## src/rtl/fp_normalizer_pipe.sv

```systemverilog
// fp_normalizer_pipe: 3-stage normalise / shift / round pipeline producing a packed IEEE-754 result.
// Define FP_NORM_ROUND_MODES_EN to add in_rm (RNE/RTZ/RDN/RUP/RMM); the default build is RNE only.
module fp_normalizer_pipe #(
  parameter int EXP_W = 8,
  parameter int MAN_W = 23,
  parameter int IN_W  = 2*MAN_W+3
) (
  input  logic                 clk,
  input  logic                 rst,
  input  logic                 in_valid,
  output logic                 in_ready,
  input  logic                 in_sign,
  input  logic [IN_W-1:0]      in_man,
  input  logic [EXP_W:0]       in_exp,
`ifdef FP_NORM_ROUND_MODES_EN
  input  logic [2:0]           in_rm,
`endif
  output logic                 out_valid,
  input  logic                 out_ready,
  output logic [EXP_W+MAN_W:0] out_result,
  output logic                 out_overflow,
  output logic                 out_underflow,
  output logic                 out_inexact
);
  localparam int LO_W  = IN_W - 2;
  localparam int LZC_W = $clog2(LO_W);
  localparam int LZC_N = 1 << LZC_W;
  localparam int SH_W  = LZC_W + 1;
  localparam int XW    = EXP_W + 2;
  localparam int G_BIT = LO_W - 1 - MAN_W;
  localparam logic [XW-1:0] EXP_MAX = XW'((1 << EXP_W) - 1);

  // Log-tree leading-zero count; node i at level l+1 merges nodes 2i (upper) and 2i+1 (lower).
  function automatic logic [SH_W-1:0] lzc(input logic [LZC_N-1:0] v);
    logic            vld [LZC_N];
    logic [SH_W-1:0] cnt [LZC_N];
    for (int i = 0; i < LZC_N; i++) begin
      vld[i] = v[LZC_N-1-i];
      cnt[i] = '0;
    end
    for (int l = 0; l < LZC_W; l++) begin
      for (int i = 0; i < (LZC_N >> (l + 1)); i++) begin
        cnt[i] = vld[2*i] ? cnt[2*i] : SH_W'(1 << l) + cnt[2*i+1];
        vld[i] = vld[2*i] | vld[2*i+1];
      end
    end
    return cnt[0];
  endfunction

  logic                 s1_valid, s1_sign, s1_sticky, s1_zero, s1_neg;
  logic [IN_W-1:0]      s1_man;
  logic [XW-1:0]        s1_exp;
  logic [SH_W-1:0]      s1_shift;
  logic                 s2_valid, s2_sign, s2_sticky, s2_zero, s2_flush;
  logic [LO_W-1:0]      s2_man;
  logic [XW-1:0]        s2_exp;
`ifdef FP_NORM_ROUND_MODES_EN
  logic [2:0]           s1_rm, s2_rm;
`endif

  logic s1_adv, s2_adv, s3_adv;
  assign s3_adv   = !out_valid | out_ready;
  assign s2_adv   = !s2_valid | s3_adv;
  assign s1_adv   = !s1_valid | s2_adv;
  assign in_ready = s1_adv;

  logic [LZC_N-1:0] lzc_in;
  logic [IN_W-1:0]  s1_man_d;
  logic [XW-1:0]    s1_exp_d;
  logic [SH_W-1:0]  s1_shift_d;
  logic             s1_sticky_d, s1_zero_d;

  always_comb begin
    // Pad below the fraction with ones so the count saturates inside the real bits.
    lzc_in                   = '1;
    lzc_in[LZC_N-1 -: LO_W]  = in_man[LO_W-1:0];
    s1_man_d    = in_man;
    s1_exp_d    = XW'(in_exp[EXP_W-1:0]);
    s1_shift_d  = '0;
    s1_sticky_d = 1'b0;
    s1_zero_d   = 1'b0;
    if (in_man[IN_W-1]) begin
      s1_man_d    = in_man >> 1;
      s1_exp_d    = s1_exp_d + XW'(1);
      s1_sticky_d = in_man[0];
    end else if (!in_man[IN_W-2]) begin
      if (in_man == '0) begin
        s1_zero_d = 1'b1;
        s1_exp_d  = '0;
      end else begin
        s1_shift_d = lzc(lzc_in) + SH_W'(1);
      end
    end
  end

  logic [LO_W-1:0] s2_man_d;
  logic [XW-1:0]   s2_exp_d;
  logic            s2_flush_d;

  always_comb begin
    s2_man_d   = LO_W'(s1_man << s1_shift);
    s2_exp_d   = s1_exp - XW'(s1_shift);
    s2_flush_d = !s1_zero && (s1_neg || s2_exp_d[XW-1] || (s2_exp_d == '0));
    if (s1_zero) s2_exp_d = '0;
  end

  logic [MAN_W-1:0]     frac;
  logic [MAN_W:0]       frac_r;
  logic [XW-1:0]        exp_f;
  logic                 g_bit, s_bit, inc, ovf_to_max;
  logic [EXP_W+MAN_W:0] res_d;
  logic                 ovf_d, unf_d, inx_d;

  always_comb begin
    frac       = s2_man[LO_W-1 -: MAN_W];
    g_bit      = s2_man[G_BIT];
    s_bit      = (|s2_man[G_BIT-1:0]) | s2_sticky;
    inc        = g_bit & (s_bit | frac[0]);
    ovf_to_max = 1'b0;
`ifdef FP_NORM_ROUND_MODES_EN
    case (s2_rm)
      3'b001:  inc = 1'b0;
      3'b010:  inc = (g_bit | s_bit) & s2_sign;
      3'b011:  inc = (g_bit | s_bit) & !s2_sign;
      3'b100:  inc = g_bit;
      default: inc = g_bit & (s_bit | frac[0]);
    endcase
    ovf_to_max = (s2_rm == 3'b001) || ((s2_rm == 3'b010) && !s2_sign) ||
                 ((s2_rm == 3'b011) && s2_sign);
`endif
    frac_r = {1'b0, frac} + (MAN_W+1)'(inc);
    exp_f  = s2_exp + XW'(frac_r[MAN_W]);
    res_d  = {s2_sign, exp_f[EXP_W-1:0], frac_r[MAN_W-1:0]};
    ovf_d  = 1'b0;
    unf_d  = 1'b0;
    inx_d  = g_bit | s_bit;
    if (s2_zero) begin
      res_d = {s2_sign, {(EXP_W+MAN_W){1'b0}}};
      inx_d = 1'b0;
    end else if (s2_flush) begin
      res_d = {s2_sign, {(EXP_W+MAN_W){1'b0}}};
      unf_d = 1'b1;
      inx_d = 1'b1;
    end else if (!exp_f[XW-1] && (exp_f >= EXP_MAX)) begin
      ovf_d = 1'b1;
      inx_d = 1'b1;
      if (ovf_to_max) res_d = {s2_sign, {(EXP_W-1){1'b1}}, 1'b0, {MAN_W{1'b1}}};
      else            res_d = {s2_sign, {EXP_W{1'b1}}, {MAN_W{1'b0}}};
    end
  end

  always_ff @(posedge clk or posedge rst) begin
    if (rst) begin
      s1_valid      <= 1'b0;
      s1_sign       <= 1'b0;
      s1_man        <= '0;
      s1_exp        <= '0;
      s1_shift      <= '0;
      s1_sticky     <= 1'b0;
      s1_zero       <= 1'b0;
      s1_neg        <= 1'b0;
      s2_valid      <= 1'b0;
      s2_sign       <= 1'b0;
      s2_man        <= '0;
      s2_exp        <= '0;
      s2_sticky     <= 1'b0;
      s2_zero       <= 1'b0;
      s2_flush      <= 1'b0;
`ifdef FP_NORM_ROUND_MODES_EN
      s1_rm         <= '0;
      s2_rm         <= '0;
`endif
      out_valid     <= 1'b0;
      out_result    <= '0;
      out_overflow  <= 1'b0;
      out_underflow <= 1'b0;
      out_inexact   <= 1'b0;
    end else begin
      if (s3_adv) begin
        out_valid <= s2_valid;
        if (s2_valid) begin
          out_result    <= res_d;
          out_overflow  <= ovf_d;
          out_underflow <= unf_d;
          out_inexact   <= inx_d;
        end
      end
      if (s2_adv) begin
        s2_valid <= s1_valid;
        if (s1_valid) begin
          s2_sign   <= s1_sign;
          s2_man    <= s2_man_d;
          s2_exp    <= s2_exp_d;
          s2_sticky <= s1_sticky;
          s2_zero   <= s1_zero;
          s2_flush  <= s2_flush_d;
`ifdef FP_NORM_ROUND_MODES_EN
          s2_rm     <= s1_rm;
`endif
        end
      end
      if (s1_adv) begin
        s1_valid <= in_valid;
        if (in_valid) begin
          s1_sign   <= in_sign;
          s1_man    <= s1_man_d;
          s1_exp    <= s1_exp_d;
          s1_shift  <= s1_shift_d;
          s1_sticky <= s1_sticky_d;
          s1_zero   <= s1_zero_d;
          s1_neg    <= in_exp[EXP_W];
`ifdef FP_NORM_ROUND_MODES_EN
          s1_rm     <= in_rm;
`endif
        end
      end
    end
  end

endmodule

```

## config.mk

```make
export PLATFORM = asap7
export DESIGN_NAME = fp_normalizer_pipe
export DESIGN_NICKNAME = d
export VERILOG_FILES = /design/src/rtl/fp_normalizer_pipe.sv
export SDC_FILE = /design/constraint.sdc
export NUM_CORES = 1
export LEC_CHECK = 0
export BUFFER_PORTS_ARGS = -buffer_cell BUFx2_ASAP7_75t_R
export CAP_MARGIN = 20
export CORE_MARGIN = 2
export CORE_UTILIZATION = 60
export CORNER = TC
export DETAILED_ROUTE_END_ITERATION = 8
export PLACE_DENSITY = 0.81
export SLEW_MARGIN = 25
export SYNTH_ARGS = -nofsm -noshare
export SYNTH_HDL_FRONTEND = slang
export SYNTH_SLANG_ARGS = --single-unit
```

## constraint.sdc

```tcl
# times in ps, capacitances in fF
create_clock -name clk -period 1022 [get_ports clk]
set_input_delay 51.1 -clock clk [delete_from_list [all_inputs] [get_ports clk]]
set_output_delay 51.1 -clock clk [all_outputs]
set_load 10 [all_outputs]
```

==> results.sh <==
export IMPL_synth_top_cell_by_area="DFFASRHQNx1"
export IMPL_slew_viol_final=0
export IMPL_synth_async_reset_ratio_pct=100
export IMPL_fp_dieW_um=20.9
export IMPL_crit_path_cell_trace="OR5x1 > OR4x1 > OR5x1 > OR3x1 > AO32x1 > AND2x4 > AO32x1"
export IMPL_power_leakage_nw=126
export IMPL_antenna_cells=0
export IMPL_reg2reg_to="out_result[14]"
export IMPL_relSlewSlack_pct=8.01
export IMPL_synth_top_area_share_pct=36.6
export IMPL_fin_nets=1602
export IMPL_synth_cells=1326
export IMPL_syn_area_per_cell_um2=0.129
export IMPL_slowest_stage="DFFASRHQNx1"
export IMPL_synth_area_um2=171
export IMPL_cpLargestDelayFamily="simple AND/OR/NAND/NOR gates"
export IMPL_cp_startpoint="s2_man[26]"
export IMPL_avgViaCountPerCell=7.94
export IMPL_place_inst=1632
export IMPL_wl_m3_um=1730
export IMPL_core_um2=277
export IMPL_finalNonFillerCells=1670
export IMPL_period_share_pct=47.0
export IMPL_tightest_slew_ps=294
export IMPL_powerDensity_mw_per_mm2=3700
export IMPL_totalNegativeSetupSlack_ps=0
export IMPL_io_buffers=99
export IMPL_grt_usage_pct=9.88
export IMPL_wl_m2_um=1340
export IMPL_ant_nets=0
export IMPL_clk_pin_slew_ps=17
export IMPL_reg2reg_from="s2_man[26]"
export IMPL_cts_made_buffers=17
export IMPL_critical_path_required_ps=1099
export IMPL_ys_ff_latch=165
export IMPL_clkSinkCount=165
export IMPL_slowest_delay_ps=77
export IMPL_first_pass_iters=4
export IMPL_die_h_um=20.9
export IMPL_layout_drive_gt1_share_pct=28.2
export IMPL_ys_warn_count=1
export IMPL_cts_root_buf="BUFx4"
export IMPL_finClkSkew_ps=5.88
export IMPL_dieArea_um2=436
export IMPL_cts_setup_buffers=0
export IMPL_clk_latency_ps=86
export IMPL_multi_input_area_um2=93.7
export IMPL_clockBufferDepth=2
export IMPL_yosysSeqAreaShare_pct=36.6
export IMPL_area_delta_synth_final_pct=10.4
export IMPL_fillers=1546
export IMPL_ios=100
export IMPL_grt_pass1_wl_um=5770
export IMPL_irDropWorstVdd_mv=1.28
export IMPL_drc=0
export IMPL_startpoint_type="flip-flop"
export IMPL_r2r_cells=7
export IMPL_status="completed"
export IMPL_seqCellArea_um2=62.5
export IMPL_worst_hold_path_type="input port to flip-flop"
export IMPL_critPathBufInv=0
export IMPL_endpoint="out_result[14]"
export IMPL_rrSetupSlack_ps=542
export IMPL_ys_top_cells_by_count="INVx1, DFFASRHQNx1, OA211x2"
export IMPL_grt_pass1_vias=11441
export IMPL_yosysMostFrequentCell="INVx1"
export IMPL_drv_cap=0
export IMPL_criticalPathCategory="flip-flop to flip-flop"
export IMPL_synthDistinctLibCells=37
export IMPL_path_depth=7
export IMPL_dr_wl_m4_um=443
export IMPL_rsz0062_at_grt="false"
export IMPL_htreeDepth=4
export IMPL_drtIter0Drc=415
export IMPL_routedWlPerCell_um=2.17
export IMPL_hold_violations=0
export IMPL_routed_wl_um=3620
export IMPL_dp_hpwl_um=2750
export IMPL_ys_flop_type="DFFASRHQNx1"
export IMPL_final_setup_viol_count=0
export IMPL_rows=61
export IMPL_end_kind="flip-flop"
export IMPL_place_congestion=0.585
export IMPL_grt_ovfl_total=0
export IMPL_crit_arrival_ps=557
export IMPL_cp_max_fo=15
export IMPL_min_period_ps=480
export IMPL_via_count=13253
export IMPL_cts_tree="done"
export IMPL_synth_area_leaders="DFFASRHQNx1, OA211x2, NAND2x1, AO21x1, INVx1"
export IMPL_grt_max_degree=137
export IMPL_maxClockFrequency_ghz=2.08
export IMPL_start_util_pct=61.8
[report_power, final]
group          internal [mW]  leakage, nW  switching, mW  total [mW]
clock network         0.0822         7.03         0.0790       0.161
logic                  0.123         90.4          0.157       0.280
registers              0.218         28.8         0.0388       0.257
total                  0.423          126          0.275       0.698
[worst reg2reg max path, delay by kind of cell, from the launching register on]
kind	cells	stage delay (ps)
and+or+nand+nor	5	300
DFF	1	77
AOI/OAI and AO/OA	2	96
[per-layer routing]
layer / vias to the layer above / part of all wire (%) / global-route usage, %
M4: 77 / 12 / 2.86
M7: - / 0 / 0
M3: 937 / 48 / 19.4
M5: 2 / 2.7 / 2.22
M6: 0 / 0.083 / 0
M1: 4997 / - / -
M2: 7240 / 37 / 23.9
[sequential cells by signal, indices dropped and copies added, names as in the netlist, 6 cells and up]
name,cells
s2_man,47
s1_man,47
s1_shift,6
s1_exp,9
s2_exp,10
out_result,32
[cells in the final DEF (no fill, tap or decap), types with 30 or more instances in the layout]
master and n:
OR3x1 80, OA21x2 54, NOR2x1 44, DFFASRHQNx1 165, AO221x1 30, OA211x2 134, AO21x1 92, AOI21x1 39
INVx1 175, AO32x1 47, NAND2x1 127, BUFx2 106, AND3x1 40, TIEHIx1 165, AND2x2 31
[kinds of logic after synthesis]
| group | Yosys count | synth area share [%] |
|---|---|---|
| AOI/OAI and AO/OA | 456 | 30.5 |
| xor gates and xnor gates | 23 | 2.16 |
| adders and majority gates | 9 | 0.776 |
| buffers and inverters | 268 | 8.56 |
| DFF | 165 | 36.6 |
| other | 1 | 0.0256 |
| and+or+nand+nor | 404 | 21.4 |
[repair_timing]
action	CTS	global route
endpoints found under the hold margin	39	0
resized for setup	0	0
hold buffers	8	0
[area by class of cell]
class,instances,area share [%]
clock buffer,19,1.99
clock inverter,11,0.610
inverter,176,4.10
multi-input combinational,892,49.6
sequential,165,33.1
tap,122,1.89
tie,165,3.82
timing repair buffer,120,4.81
[worst min path at each step]
stage	from	end	slack [ps]	cells after the start
after floorplan	s2_man[12]	s2_man[12]	54	1
after global placement	out_underflow	out_underflow	57	1
after detailed placement	out_result[13]	out_result[13]	58	1
after CTS	in_exp[8]	s1_neg	0.7	3
after global routing	in_exp[3]	s1_exp[3]	0.4	3
final	in_exp[8]	s1_neg	4	3
[metrics by stage]
stage               power (mW)  utilization (%)  area (µm²)  worst slack [ps]  hold slack [ps]
floorplan                0.495                -         178               522             53.7
global placement         0.535             66.2         183               561             57.1
detailed placement       0.539             66.2         183               554             58.2
CTS                      0.698             68.2         189               549            0.674
global route             0.720             68.2         189               534            0.402
finish                   0.698             68.2         189               542             4.27
Note: power is estimated with default switching activity, not from simulation.
